The PDK used here is ASAP7 with modified .lib files: the timing, capacitance and power values were changed, while the .lef, .gds and wire RC files are unchanged. All results below are for the modified .lib, and differ from what the original PDK gives.

**config.mk**
```make
export PLATFORM = asap7
export DESIGN_NAME = fir_out_fifo
export DESIGN_NICKNAME = d
export VERILOG_FILES = /design/src/rtl/fir_out_fifo.sv
export SDC_FILE = /design/constraint.sdc
export NUM_CORES = 1
export LEC_CHECK = 0
export BUFFER_PORTS_ARGS = -buffer_cell BUFx4_ASAP7_75t_R
export CAP_MARGIN = 20
export CORE_ASPECT_RATIO = 0.5
export CORE_MARGIN = 1.5
export CORE_UTILIZATION = 50
export CORNER = TC
export CTS_BUF_LIST = BUFx8_ASAP7_75t_R
export DETAILED_ROUTE_END_ITERATION = 6
export HOLD_SLACK_MARGIN = 3.0
export PLACE_DENSITY_LB_ADDON = 0.1
export SETUP_SLACK_MARGIN = 2.0
export SLEW_MARGIN = 20
export SYNTH_ARGS = -nofsm -noshare
export SYNTH_HDL_FRONTEND = slang
export SYNTH_SLANG_ARGS = --single-unit
export TC_NLDM_LIB_FILES = /design/modified/asap7sc7p5t_AO_RVT_TT_nldm_211120.lib /design/modified/asap7sc7p5t_INVBUF_RVT_TT_nldm_220122.lib /design/modified/asap7sc7p5t_OA_RVT_TT_nldm_211120.lib /design/modified/asap7sc7p5t_SIMPLE_RVT_TT_nldm_211120.lib /design/modified/asap7sc7p5t_SEQ_RVT_TT_nldm_220123.lib
```
**constraint.sdc**
```tcl
# times in ps, capacitances in fF
create_clock -name clk -period 330 [get_ports clk]
set_input_delay 99 -clock clk [delete_from_list [all_inputs] [get_ports clk]]
set_output_delay 99 -clock clk [all_outputs]
set_load 2 [all_outputs]
```
**src/rtl/fir_out_fifo.sv**
```systemverilog
// fir_out_fifo: output stage behind the FIR filter.
// Accepts FIR samples on a valid/ready stream. It can decimate by keeping
// 1 of every (decim+1) accepted beats, and it buffers the kept samples in a
// DEPTH-entry FIFO toward the chip-level consumer.
//
// Ports:
//   clk, reset             rising-edge clock, synchronous active-high reset
//   s_axis_tdata/tvalid/tready   sample stream from the FIR
//   decim                  decimation select (keep 1 of decim+1)
//   clr_ovf                clears the sticky overflow flag
//   m_axis_tdata/tvalid/tready   head-of-FIFO stream to the consumer
//   level                  number of stored entries (0..DEPTH)
//   ovf                    sticky: a sample was offered while the FIFO was full
module fir_out_fifo #(
    parameter int DEPTH = 4,
    parameter int DW    = 8,
    parameter int LW    = 3
) (
    input  logic          clk,
    input  logic          reset,
    input  logic [DW-1:0] s_axis_tdata,
    input  logic          s_axis_tvalid,
    output logic          s_axis_tready,
    input  logic [1:0]    decim,
    input  logic          clr_ovf,
    output logic [DW-1:0] m_axis_tdata,
    output logic          m_axis_tvalid,
    input  logic          m_axis_tready,
    output logic [LW-1:0] level,
    output logic          ovf
);

    localparam int AW = (DEPTH > 1) ? $clog2(DEPTH) : 1;

    logic [DW-1:0] mem [DEPTH];
    logic [AW-1:0] rd_ptr;
    logic [AW-1:0] wr_ptr;
    logic [LW-1:0] count;
    logic [1:0]    dcnt;

    logic full;
    logic empty;
    logic accept;
    logic wr_en;
    logic pop;

    assign full   = (count == LW'(DEPTH));
    assign empty  = (count == '0);
    assign accept = s_axis_tvalid && !full;
    // Only the first beat of each decimation group reaches the FIFO.
    assign wr_en  = accept && (dcnt == 2'd0);
    assign pop    = !empty && m_axis_tready;

    // tready depends on registered state only, never on m_axis_tready.
    assign s_axis_tready = !full;
    assign m_axis_tvalid = !empty;
    assign level         = count;
    // The memory is not cleared, so stale contents are masked while empty.
    assign m_axis_tdata  = empty ? '0 : mem[rd_ptr];

    always_ff @(posedge clk) begin
        if (wr_en && !reset) begin
            mem[wr_ptr] <= s_axis_tdata;
        end
    end

    always_ff @(posedge clk) begin
        if (reset) begin
            rd_ptr <= '0;
            wr_ptr <= '0;
            count  <= '0;
            dcnt   <= 2'd0;
            ovf    <= 1'b0;
        end else begin
            if (wr_en) begin
                wr_ptr <= wr_ptr + 1'b1;
            end
            if (pop) begin
                rd_ptr <= rd_ptr + 1'b1;
            end
            if (wr_en && !pop) begin
                count <= count + 1'b1;
            end else if (!wr_en && pop) begin
                count <= count - 1'b1;
            end

            // Using >= (not ==) makes a lowered decim wrap dcnt on the next accept.
            if (accept) begin
                if (dcnt >= decim) begin
                    dcnt <= 2'd0;
                end else begin
                    dcnt <= dcnt + 2'd1;
                end
            end

            // A set in the same cycle as a clear wins.
            if (s_axis_tvalid && full) begin
                ovf <= 1'b1;
            end else if (clr_ovf) begin
                ovf <= 1'b0;
            end
        end
    end

endmodule

```
**asap7_excerpts/config.mk**
```make
# From asap7/config.mk (excerpt)
# The design's config.mk overrides what is set with ?=.
export DONT_USE_CELLS          = *x1p*_ASAP7* *xp*_ASAP7*
export DONT_USE_CELLS          += SDF* ICG*
export PLACE_DENSITY ?= 0.60
export MIN_ROUTING_LAYER       ?= M2
export MIN_CLK_ROUTING_LAYER   ?= M4
export MAX_ROUTING_LAYER       ?= M7
```
**asap7_excerpts/tech.lef**
```lef
# From asap7/lef/asap7_tech_1x_201209.lef (excerpt)
LAYER M2
  TYPE ROUTING ;
  DIRECTION HORIZONTAL ;
  WIDTH 0.018 ;
  PITCH 0.045 0.036 ;
END M2
LAYER M3
  TYPE ROUTING ;
  DIRECTION VERTICAL ;
  PITCH 0.036 ;
  WIDTH 0.018 ;
END M3
LAYER M4
  TYPE ROUTING ;
  DIRECTION HORIZONTAL ;
  PITCH 0.048 ;
  WIDTH 0.024 ;
END M4
LAYER M5
  TYPE ROUTING ;
  DIRECTION VERTICAL ;
  PITCH 0.048 ;
  WIDTH 0.024 ;
END M5
LAYER M6
  TYPE ROUTING ;
  DIRECTION HORIZONTAL ;
  PITCH 0.064 ;
  WIDTH 0.032 ;
END M6
LAYER M7
  TYPE ROUTING ;
  DIRECTION VERTICAL ;
  PITCH 0.064 ;
  WIDTH 0.032 ;
  TYPE ROUTING ;
  DIRECTION VERTICAL ;
END M7
# From asap7/lef/asap7sc7p5t_28_R_1x_220121a.lef (excerpt)
SITE asap7sc7p5t
  CLASS CORE ;
  SIZE 0.054 BY 0.270 ;
END asap7sc7p5t
```
**asap7_excerpts/setRC.tcl**
```tcl
# From asap7/setRC.tcl (excerpt)
# Resistance in kohm and capacitance in fF, per um of wire. Final timing uses extracted values instead.
set_layer_rc -layer M2 -resistance 4.62311E-02 -capacitance 1.84542E-01
set_layer_rc -layer M3 -resistance 3.63251E-02 -capacitance 1.53955E-01
set_layer_rc -layer M4 -resistance 2.03083E-02 -capacitance 1.89434E-01
set_layer_rc -layer M5 -resistance 1.93005E-02 -capacitance 1.71593E-01
set_layer_rc -layer M6 -resistance 1.18619E-02 -capacitance 1.76146E-01
set_layer_rc -layer M7 -resistance 1.25311E-02 -capacitance 1.47030E-01
set_wire_rc -signal -resistance 3.23151E-02 -capacitance 1.73323E-01
set_wire_rc -clock -resistance 5.13971E-02 -capacitance 1.44549E-01
```
**asap7_excerpts/modified/cells.lib**
```liberty
/* modified .lib: these are not the original PDK's values */
/* An excerpt, not the whole library; the values are the modified ones that the flow read. It holds,
   for a selection of cell families, the type with the most instances after synthesis. It also
   covers part of the worst setup path after synthesis. Delay tables are given for some arcs of that
   path, cut to the rows and columns near its slews and loads. Of an arc's conditions, only those
   that set its delay on the path are kept. The other tables are samples, cut to their first index
   points. All files have the units and conditions of the first. Other cells, attributes and tables
   are omitted. */
/* /design/modified/asap7sc7p5t_AO_RVT_TT_nldm_211120.lib (modified) */
library (asap7sc7p5t_AO_RVT_TT_nldm_211120) {
  delay_model : table_lookup;
  capacitive_load_unit (1,ff);
  leakage_power_unit : "1pW";
  time_unit : "1ps";
  voltage_unit : "1V";
  input_threshold_pct_fall : 50;
  input_threshold_pct_rise : 50;
  nom_voltage : 0.7;
  output_threshold_pct_fall : 50;
  output_threshold_pct_rise : 50;
  slew_lower_threshold_pct_fall : 10;
  slew_lower_threshold_pct_rise : 10;
  slew_upper_threshold_pct_fall : 90;
  slew_upper_threshold_pct_rise : 90;
  lu_table_template (delay_template_7x7_x1) {
    variable_1 : input_net_transition;
    variable_2 : total_output_net_capacitance;
  }
  cell (AO21x2_ASAP7_75t_R) {
    area : 0.10206;
    leakage_power () {
      value : 157.461;
    }
    pin (Y) {
      direction : output;
      function : "(A1 * A2) + (B)";
      timing () {
        related_pin : "A1";
        timing_sense : positive_unate;
        timing_type : combinational;
        cell_rise (delay_template_7x7_x1) {
          index_1 ("5, 10, 20");
          index_2 ("1.44, 2.88, 5.76");
          values ( \
            "19.27, 22.7468, 28.7832", \
            "20.3586, 23.8293, 29.8664", \
            "22.475, 25.9283, 31.9589" \
          );
        }
      }
    }
    pin (A1) {
      direction : input;
      capacitance : 0.634226;
      rise_capacitance : 0.634226;
      fall_capacitance : 0.625593;
    }
    pin (A2) {
      direction : input;
      capacitance : 0.651852;
      rise_capacitance : 0.651852;
      fall_capacitance : 0.651394;
    }
    pin (B) {
      direction : input;
      capacitance : 0.652588;
      rise_capacitance : 0.644335;
      fall_capacitance : 0.652588;
    }
  }
}
/* /design/modified/asap7sc7p5t_INVBUF_RVT_TT_nldm_220122.lib (modified) */
library (asap7sc7p5t_INVBUF_RVT_TT_nldm_211120) {
  lu_table_template (delay_template_7x7_x1) {
    variable_1 : input_net_transition;
    variable_2 : total_output_net_capacitance;
  }
  cell (BUFx3_ASAP7_75t_R) {
    area : 0.08748;
    pin (Y) {
      direction : output;
      function : "A";
      timing () {
        related_pin : "A";
        timing_sense : positive_unate;
        timing_type : combinational;
        cell_rise (delay_template_7x7_x1) {
          index_1 ("10, 20, 40");
          index_2 ("2.88, 5.76, 11.52");
          values ( \
            "24.7689, 30.1267, 40.1404", \
            "28.9187, 34.2405, 44.1467", \
            "35.6476, 41.0585, 51.0896" \
          );
        }
      }
    }
    pin (A) {
      direction : input;
      capacitance : 0.679957;
      rise_capacitance : 0.679957;
      fall_capacitance : 0.679931;
    }
  }
  cell (BUFx4f_ASAP7_75t_R) {
    area : 0.11664;
    pin (Y) {
      direction : output;
      function : "A";
      timing () {
        related_pin : "A";
        timing_sense : positive_unate;
        timing_type : combinational;
        cell_rise (delay_template_7x7_x1) {
          index_1 ("20, 40");
          index_2 ("11.52, 23.04");
          values ( \
            "39.046, 53.7228", \
            "45.7609, 60.6114" \
          );
        }
      }
    }
    pin (A) {
      direction : input;
      capacitance : 1.08453;
      rise_capacitance : 1.08453;
      fall_capacitance : 1.08405;
    }
  }
  cell (BUFx6f_ASAP7_75t_R) {
    area : 0.1458;
    leakage_power () {
      value : 642.557;
    }
    pin (Y) {
      direction : output;
      function : "A";
    }
    pin (A) {
      direction : input;
      capacitance : 1.2991;
      rise_capacitance : 1.29783;
      fall_capacitance : 1.2991;
    }
  }
  cell (INVx1_ASAP7_75t_R) {
    area : 0.04374;
    leakage_power () {
      value : 85.9468;
    }
    pin (Y) {
      direction : output;
      function : "!A";
      timing () {
        related_pin : "A";
        timing_sense : negative_unate;
        timing_type : combinational;
        cell_rise (delay_template_7x7_x1) {
          index_1 ("5, 10, 20");
          index_2 ("0.72, 1.44");
          values ( \
            "7.45972, 10.6286", \
            "9.39531, 12.5452", \
            "12.5207, 16.4901" \
          );
        }
      }
    }
    pin (A) {
      direction : input;
      capacitance : 0.911294;
      rise_capacitance : 0.911294;
      fall_capacitance : 0.910881;
    }
  }
}
/* /design/modified/asap7sc7p5t_OA_RVT_TT_nldm_211120.lib (modified) */
library (asap7sc7p5t_OA_RVT_TT_nldm_211120) {
  lu_table_template (delay_template_7x7_x1) {
    variable_1 : input_net_transition;
    variable_2 : total_output_net_capacitance;
  }
  power_lut_template (power_template_7x7_x1) {
    variable_1 : input_transition_time;
    variable_2 : total_output_net_capacitance;
  }
  cell (OA211x2_ASAP7_75t_R) {
    area : 0.11664;
    pin (Y) {
      direction : output;
      function : "(A1 * B * C) + (A2 * B * C)";
      timing () {
        related_pin : "B";
        timing_sense : positive_unate;
        timing_type : combinational;
        when : "(A1 * A2 * C)";
        cell_fall (delay_template_7x7_x1) {
          index_1 ("10, 20, 40, 80");
          index_2 ("1.44, 2.88, 5.76");
          values ( \
            "52.6746, 58.4557, 67.5937", \
            "57.3942, 63.1474, 72.3473", \
            "68.2508, 73.9279, 83.2005", \
            "88.1704, 94.0049, 103.239" \
          );
        }
      }
    }
    pin (A1) {
      direction : input;
      capacitance : 0.600353;
      rise_capacitance : 0.594241;
      fall_capacitance : 0.600353;
    }
    pin (A2) {
      direction : input;
      capacitance : 0.635797;
      rise_capacitance : 0.635481;
      fall_capacitance : 0.635797;
    }
    pin (B) {
      direction : input;
      capacitance : 0.484389;
      rise_capacitance : 0.484389;
      fall_capacitance : 0.476685;
    }
    pin (C) {
      direction : input;
      capacitance : 0.497478;
      rise_capacitance : 0.497478;
      fall_capacitance : 0.486903;
    }
  }
  cell (OA21x2_ASAP7_75t_R) {
    area : 0.10206;
    leakage_power () {
      value : 304.076;
    }
    pin (Y) {
      direction : output;
      function : "(A1 * B) + (A2 * B)";
      timing () {
        related_pin : "A2";
        timing_sense : positive_unate;
        timing_type : combinational;
        cell_fall (delay_template_7x7_x1) {
          index_1 ("10, 20, 40");
          index_2 ("1.44, 2.88");
          values ( \
            "35.9113, 40.8655", \
            "40.4167, 45.369", \
            "49.0233, 54.0042" \
          );
        }
      }
      internal_power () {
        related_pin : "B";
        when : "(!A1 * A2)";
        rise_power (power_template_7x7_x1) {
          index_1 ("5, 10, 20");
          index_2 ("1.44, 2.88");
          values ( \
            "0.188795, 0.197919", \
            "0.18477, 0.193619", \
            "0.180222, 0.184318" \
          );
        }
      }
    }
    pin (A1) {
      direction : input;
      capacitance : 0.682261;
      rise_capacitance : 0.672988;
      fall_capacitance : 0.682261;
    }
    pin (A2) {
      direction : input;
      capacitance : 0.719416;
      rise_capacitance : 0.718227;
      fall_capacitance : 0.719416;
    }
    pin (B) {
      direction : input;
      capacitance : 0.704364;
      rise_capacitance : 0.704364;
      fall_capacitance : 0.695087;
    }
  }
}
/* /design/modified/asap7sc7p5t_SIMPLE_RVT_TT_nldm_211120.lib (modified) */
library (asap7sc7p5t_SIMPLE_RVT_TT_nldm_211120) {
  lu_table_template (delay_template_7x7_x1) {
    variable_1 : input_net_transition;
    variable_2 : total_output_net_capacitance;
  }
  power_lut_template (power_template_7x7_x1) {
    variable_1 : input_transition_time;
    variable_2 : total_output_net_capacitance;
  }
  cell (AND3x1_ASAP7_75t_R) {
    area : 0.08748;
    leakage_power () {
      value : 200.512;
    }
    pin (Y) {
      direction : output;
      function : "(A * B * C)";
      timing () {
        related_pin : "A";
        timing_sense : positive_unate;
        timing_type : combinational;
        cell_rise (delay_template_7x7_x1) {
          index_1 ("5, 10");
          index_2 ("0.72, 1.44");
          values ( \
            "21.2461, 24.915", \
            "22.503, 26.2178" \
          );
        }
      }
      internal_power () {
        related_pin : "C";
        rise_power (power_template_7x7_x1) {
          index_1 ("5, 10, 20");
          index_2 ("0.72, 1.44");
          values ( \
            "0.0999958, 0.104358", \
            "0.0967075, 0.10087", \
            "0.0918598, 0.095636" \
          );
        }
      }
    }
    pin (A) {
      direction : input;
      capacitance : 0.784374;
      rise_capacitance : 0.783506;
      fall_capacitance : 0.784374;
    }
    pin (B) {
      direction : input;
      capacitance : 0.73551;
      rise_capacitance : 0.73551;
      fall_capacitance : 0.719664;
    }
    pin (C) {
      direction : input;
      capacitance : 0.734546;
      rise_capacitance : 0.734546;
      fall_capacitance : 0.717238;
    }
  }
  cell (MAJx2_ASAP7_75t_R) {
    area : 0.13122;
    leakage_power () {
      value : 175.01;
    }
    pin (Y) {
      direction : output;
      function : "(A * B) + (A * C) + (B * C)";
      timing () {
        related_pin : "A";
        timing_sense : positive_unate;
        timing_type : combinational;
        cell_rise (delay_template_7x7_x1) {
          index_1 ("5, 10");
          index_2 ("1.44, 2.88, 5.76");
          values ( \
            "19.6258, 23.1084, 29.0215", \
            "20.9618, 24.4374, 30.3502" \
          );
        }
      }
    }
    pin (A) {
      direction : input;
      capacitance : 0.86057;
      rise_capacitance : 0.860046;
      fall_capacitance : 0.86057;
    }
    pin (B) {
      direction : input;
      capacitance : 1.6239;
      rise_capacitance : 1.61103;
      fall_capacitance : 1.6239;
    }
    pin (C) {
      direction : input;
      capacitance : 1.38097;
      rise_capacitance : 1.38097;
      fall_capacitance : 1.37978;
    }
  }
  cell (NAND2x1_ASAP7_75t_R) {
    area : 0.08748;
    leakage_power () {
      value : 151.451;
    }
    pin (Y) {
      direction : output;
      function : "(!A) + (!B)";
      timing () {
        related_pin : "B";
        timing_sense : negative_unate;
        timing_type : combinational;
        cell_fall (delay_template_7x7_x1) {
          index_1 ("20, 40");
          index_2 ("0.72, 1.44");
          values ( \
            "15.6302, 20.0565", \
            "19.7427, 25.8558" \
          );
        }
      }
    }
    pin (A) {
      direction : input;
      capacitance : 1.22783;
      rise_capacitance : 1.22783;
      fall_capacitance : 1.18292;
    }
    pin (B) {
      direction : input;
      capacitance : 1.22801;
      rise_capacitance : 1.22617;
      fall_capacitance : 1.22801;
    }
  }
  cell (NOR3x1_ASAP7_75t_R) {
    area : 0.16038;
    leakage_power () {
      value : 103.991;
    }
    pin (Y) {
      direction : output;
      function : "(!A * !B * !C)";
      timing () {
        related_pin : "A";
        timing_sense : negative_unate;
        timing_type : combinational;
        cell_rise (delay_template_7x7_x1) {
          index_1 ("5, 10");
          index_2 ("0.72, 1.44, 2.88");
          values ( \
            "8.06375, 10.693, 15.8001", \
            "9.24889, 11.951, 17.0203" \
          );
        }
      }
    }
    pin (A) {
      direction : input;
      capacitance : 1.52637;
      rise_capacitance : 1.52637;
      fall_capacitance : 1.5228;
    }
    pin (B) {
      direction : input;
      capacitance : 1.48272;
      rise_capacitance : 1.42329;
      fall_capacitance : 1.48272;
    }
    pin (C) {
      direction : input;
      capacitance : 1.43283;
      rise_capacitance : 1.36712;
      fall_capacitance : 1.43283;
    }
  }
  cell (OR3x1_ASAP7_75t_R) {
    area : 0.08748;
    leakage_power () {
      value : 192.634;
    }
    pin (Y) {
      direction : output;
      function : "(A) + (B) + (C)";
      timing () {
        related_pin : "A";
        timing_sense : positive_unate;
        timing_type : combinational;
        cell_rise (delay_template_7x7_x1) {
          index_1 ("5, 10");
          index_2 ("0.72, 1.44, 2.88");
          values ( \
            "11.9742, 14.7285, 19.9626", \
            "13.4824, 16.2314, 21.4738" \
          );
        }
      }
    }
    pin (A) {
      direction : input;
      capacitance : 0.875433;
      rise_capacitance : 0.875433;
      fall_capacitance : 0.87233;
    }
    pin (B) {
      direction : input;
      capacitance : 0.818532;
      rise_capacitance : 0.80178;
      fall_capacitance : 0.818532;
    }
    pin (C) {
      direction : input;
      capacitance : 0.818955;
      rise_capacitance : 0.80064;
      fall_capacitance : 0.818955;
    }
  }
  cell (XNOR2x2_ASAP7_75t_R) {
    area : 0.16038;
    leakage_power () {
      value : 328.786;
    }
    pin (Y) {
      direction : output;
      function : "(A * B) + (!A * !B)";
      timing () {
        related_pin : "A";
        timing_sense : positive_unate;
        timing_type : combinational;
        when : "B";
        cell_rise (delay_template_7x7_x1) {
          index_1 ("5, 10");
          index_2 ("1.44, 2.88");
          values ( \
            "20.1097, 23.5035", \
            "21.17, 24.5633" \
          );
        }
      }
    }
    pin (A) {
      direction : input;
      capacitance : 1.01156;
      rise_capacitance : 1.00713;
      fall_capacitance : 1.01156;
    }
    pin (B) {
      direction : input;
      capacitance : 0.977962;
      rise_capacitance : 0.977962;
      fall_capacitance : 0.869201;
    }
  }
}
/* /design/modified/asap7sc7p5t_SEQ_RVT_TT_nldm_220123.lib (modified) */
library (asap7sc7p5t_SEQ_RVT_TT_nldm_220123) {
  lu_table_template (delay_template_7x7) {
    variable_1 : input_net_transition;
    variable_2 : total_output_net_capacitance;
  }
  power_lut_template (passive_power_template_7x1) {
    variable_1 : input_transition_time;
  }
  cell (DFFHQNx1_ASAP7_75t_R) {
    area : 0.2916;
    leakage_power () {
      value : 300.955;
    }
    pin (QN) {
      direction : output;
      function : "IQN";
      timing () {
        related_pin : "CLK";
        timing_sense : non_unate;
        timing_type : rising_edge;
        cell_rise (delay_template_7x7) {
          index_1 ("5, 10");
          index_2 ("0.72, 1.44");
          values ( \
            "41.2593, 45.5475", \
            "42.7779, 47.0709" \
          );
        }
      }
    }
    pin (CLK) {
      direction : input;
      capacitance : 0.526957;
      rise_capacitance : 0.526658;
      fall_capacitance : 0.526957;
      internal_power () {
        when : "(!D * !QN)";
        fall_power (passive_power_template_7x1) {
          index_1 ("5, 10, 20");
          values ( \
            "0.516453, 0.513365, 0.508055" \
          );
        }
      }
    }
    pin (D) {
      direction : input;
      capacitance : 0.620292;
      rise_capacitance : 0.620292;
      fall_capacitance : 0.616834;
    }
    ff (IQN,IQNN) {
      clocked_on : "CLK";
      next_state : "!D";
    }
  }
}
```
# results with the modified .lib
### The excerpt's cells in the synthesized netlist

Cells by type
* DFFHQNx1: number 44, area of all instances 12.830 µm²
* INVx1: number 41, area of all instances 1.793 µm²
* OA21x2: number 30, area of all instances 3.062 µm²
* AND3x1: number 27, area of all instances 2.362 µm²
* NAND2x1: number 24, area of all instances 2.100 µm²
* OA211x2: number 17, area of all instances 1.983 µm²
* OR3x1: number 12, area of all instances 1.050 µm²
* AO21x2: number 10, area of all instances 1.021 µm²
* BUFx6f: number 5, area of all instances 0.729 µm²
* BUFx3: number 4, area of all instances 0.350 µm²
* NOR3x1: number 3, area of all instances 0.481 µm²
* XNOR2x2: number 2, area of all instances 0.321 µm²
* MAJx2: number 1, area of all instances 0.131 µm²
* BUFx4f: number 1, area of all instances 0.117 µm²
* types not in the excerpt (15): number 42, area of all instances 5.293 µm²
* total: number 263, area of all instances 33.621 µm²

### Cell delays on the worst setup path before layout

OpenSTA, ideal clock, no wires.

* path kind: register to output
* clock arrival at the launching flip-flop: 0.0 ps

Arc by arc
* DFFHQNx1: pins CLK->QN, edges rise->rise, input transition 0.0 ps, fanout 1, load 0.68 fF, arc delay 39.5 ps
* BUFx3: pins A->Y, edges rise->rise, input transition 15.4 ps, fanout 5, load 4.79 fF, arc delay 30.6 ps
* BUFx4f: pins A->Y, edges rise->rise, input transition 23.3 ps, fanout 10, load 12.26 fF, arc delay 41.1 ps
* NAND2x1: pins B->Y, edges rise->fall, input transition 39.2 ps, fanout 1, load 0.48 fF, arc delay 17.5 ps
* OA211x2: pins B->Y, edges fall->fall, input transition 20.0 ps, fanout 1, load 0.72 fF, arc delay 54.5 ps
* OA21x2: pins A2->Y, edges fall->fall, input transition 18.8 ps, fanout 1, load 2.00 fF, arc delay 41.8 ps

* data arrival time: 225.1 ps
* data required time: 231.0 ps
* setup slack: 5.9 ps

# results with the modified .lib
==> results_dict.tcl <==
set metrics [dict create \
    cts_root_buf "BUFx8" \
    stdcell_count 353 \
    wl_m4_um 62 \
    io_buffers 28 \
    cp_slowest_cell "DFFHQNx2" \
    grt_first_pass_wirelength_um 1030 \
    grt-ovfl-total 0 \
    grt_pass1_vias 2282 \
    power_frac_clock 0.249 \
    clk_latency_ps 64 \
    m2_length_um 259 \
    leakage_uw 0.0628 \
    crit_fanout 6 \
    status "complete, but fails checks" \
    yosysSeqAreaShare 0.382 \
    wl_per_cell_um 1.81 \
    synth_ff_type "DFFHQNx1" \
    io_pins 29 \
    multi_input_area_um2 16.8 \
    ir_worst_vdd_mv 5.35 \
    syn_area_um2 33.6 \
    synth.avg_cell_area_um2 0.128 \
    r2r-end "mem[0][7]$_DFFE_PP_" \
    cp_num_buf_inv 2 \
    finalCritPeriodShare 1.24 \
    violations "negative setup slack" \
    p_sw_uw 170 \
    min_period_ps 410 \
    criticalPathCategory "flop to output pin" \
    clock-sinks 44 \
    fin_worst_skew_ps 3.10 \
    combPwrFrac 0.342 \
    reg2regPathDepth 8 \
    p_int_uw 420 \
    max-cap-violations 0 \
    row_count 21 \
    cp_cell_sequence "BUFx6f -> NAND2x1 -> OA211x2 -> OA21x2 -> BUFx6f" \
    cts_buffers 5 \
    track_usage 0.0625 \
    hp-start "mem[2][1]$_DFFE_PP_" \
    wirelength_um 640 \
    dpl_cell_area_um2 36.9 \
    swShare 0.288 \
    max_stage_delay_ps 66 \
    reg2reg_slack_ps 12 \
    ys_ff_latch 44 \
    dr_wl_m3_um 304 \
    drcViolationCount 0 \
    p_seq_frac 0.409 \
    cts_tree "done" \
    setup_ws_ps -79.8 \
    required_ps 231 \
    worst_pin_slew_ps 106 \
    nFillCells 357 \
    yosysTopAreaCellShare 0.382 \
    clock.fmax_mhz 2440 \
    regArea_um2 12.8 \
    dieWidth_um 14.6 \
    dr_total_vias 2323 \
    die_area_um2 128 \
    synth_area_leaders "DFFHQNx1 (38%), OA21x2 (9.1%), AND3x1 (7.0%)" \
    place_inst 332 \
    grt_max_degree 17 \
    ys_types 29 \
    post-synth-top-count-cell "DFFHQNx1" \
    drtIter0Drc 51 \
    syn_inst 263 \
    reg2reg_from "level[0]$_SDFFE_PP0P_" \
    clkSlewWorstSetupHoldPaths_ps 23 \
    fp.coreArea_um2 65.5 \
    p_per_area_mw_per_mm2 14600 \
    viasPerCell 6.58 \
    stdcell_area_um2 40.3 \
    final_nets 325 \
    endpoint_kind "output pin" \
    yosys_warnings 1 \
    async_reset_ff_frac 0 \
    rsz0062_at_grt "true" \
    ant_nets 0 \
    crit_family "compound AO/OA/AOI/OAI gates" \
    start_util 0.513 \
    place_ws_ps -14.7 \
    hold_path_depth 2 \
    start_kind "flop" \
    n_antenna_cell 0 \
    drive_gt1_frac 0.466 \
    firstDrtPassIters 3 \
    syn-num-nets 278 \
    htreeDepth 2 \
    crit_arrival_ps 311 \
    finalHoldViolCount 0 \
    yosysTopAreaCell "DFFHQNx1" \
    hp-class "flop to flop" \
    relSlewSlack 0.669 \
    crit_top_cell "BUFx6f" \
    drv_slew 0 \
    setup_viol 8 \
    synthTopCellsByCount "DFFHQNx1 (44), INVx1 (41), OA21x2 (30), AND3x1 (27), NAND2x1 (24)" \
    routabilityCongestion 0.507 \
    dp_hpwl_um 447 \
    syn_to_final_growth_pct 19.9 \
    die_h_um 8.80 \
    holdBufCountCts 0 \
    clock_path_buffers 2 \
    worstHoldEndpoint "mem[2][1]$_DFFE_PP_" \
]
-- area by class of cell --
cell class	count	share of cell area
tap	42	0.0304
sequential	44	0.319
inverter	43	0.0481
clock inverter	3	0.00398
multi-input combinational	158	0.415
clock buffer	5	0.0217
timing repair buffer	58	0.162
-- cell usage in the layout (no fill, tap or decap) --
cell and instances:
OA211x2 17, DFFHQNx2 1, MAJx2 1, BUFx12f 1, NAND2x2 11, INVx2 3, NAND2x1 18, OR3x1 12
OAI21x1 2, BUFx4 18, AO21x1 9, BUFx2 2, BUFx6f 18, NOR3x1 3, BUFx8 5, NAND3x1 1
INVx1 42, OA21x2 30, DFFHQNx1 43, AND3x4 1, NAND3x2 1, INVx4 1, XNOR2x2 2, OR4x1 1
AND2x4 1, AND2x2 2, AO211x2 1, AND4x1 1, AOI21x1 4, AND3x1 27, AO21x2 10, BUFx3 19
NOR2x1 3
-- tightest hold or removal path, delay by kind of cell (launching register included) --
kind	cells	cell delay [ps]
buffers and inverters	1	11
AO/OA/AOI/OAI	1	20
flip-flops	1	45
-- through the flow --
step | util | power [uW] | hold slack, ps | setup TNS, ps
final | 0.615 | 589 | 63.8 | -591
after CTS | 0.605 | 583 | 63.5 | -604
after detailed placement | 0.564 | 427 | 63.1 | -165
after global routing | 0.615 | 606 | 67.2 | -644
after global placement | 0.564 | 426 | 63.3 | -133
after floorplan | - | 398 | 61.9 | 0
-- worst max path at each step --
stage                     from         endpoint  slack, ps  cells past startpoint
after global placement    flop  m_axis_tdata[3]        -12                      5
final                     flop  m_axis_tdata[1]        -80                      5
after floorplan           flop  m_axis_tdata[1]          6                      5
after global routing      flop  m_axis_tdata[1]        -84                      5
after detailed placement  flop  m_axis_tdata[3]        -15                      5
after CTS                 flop  m_axis_tdata[1]        -81                      5
-- kinds of logic (layout without fill, tap and decap cells) --
group,after synthesis,after routing,share of synthesized area
AO/OA/AOI/OAI,73,73,0.232
XOR/XNOR,2,2,0.00954
adder cells (fa/ha/maj),1,1,0.00390
buffers and inverters,61,109,0.132
flip-flops,44,44,0.382
AND/OR/NAND/NOR,82,82,0.241
-- registers in the layout, indices dropped and copies added, names as in the netlist, named ones only --
| name | flops |
|---|---|
| level | 3 |
| dcnt | 2 |
| mem | 32 |
| rd_ptr | 2 |
| ovf | 1 |
| wr_ptr | 2 |
-- power groups by stage --
stage | registers [uW] | logic [uW] | clock network (uW)
2_1_floorplan | 240 | 158 | 0
6_report | 241 | 202 | 147
3_5_place_dp | 244 | 183 | 0
4_1_cts | 241 | 194 | 149
5_1_grt | 244 | 210 | 153
3_3_place_gp | 244 | 182 | 0
-- routing by layer --
layer / global-route usage / part of all wire / up-vias
M7: 0 / 0 / -
M6: 0 / 0 / 0
M5: 0.0148 / 0.023 / 0
M4: 0.0276 / 0.097 / 18
M3: 0.124 / 0.48 / 110
M2: 0.138 / 0.40 / 1234
M1: - / - / 961
-- what timing repair did --
action,CTS,global route
setup buffers,5,6
gates cloned,3,1
pin swaps,22,17
setup endpoints to repair,11,25
resized for setup,33,9
(Power assumes the default switching activity.)
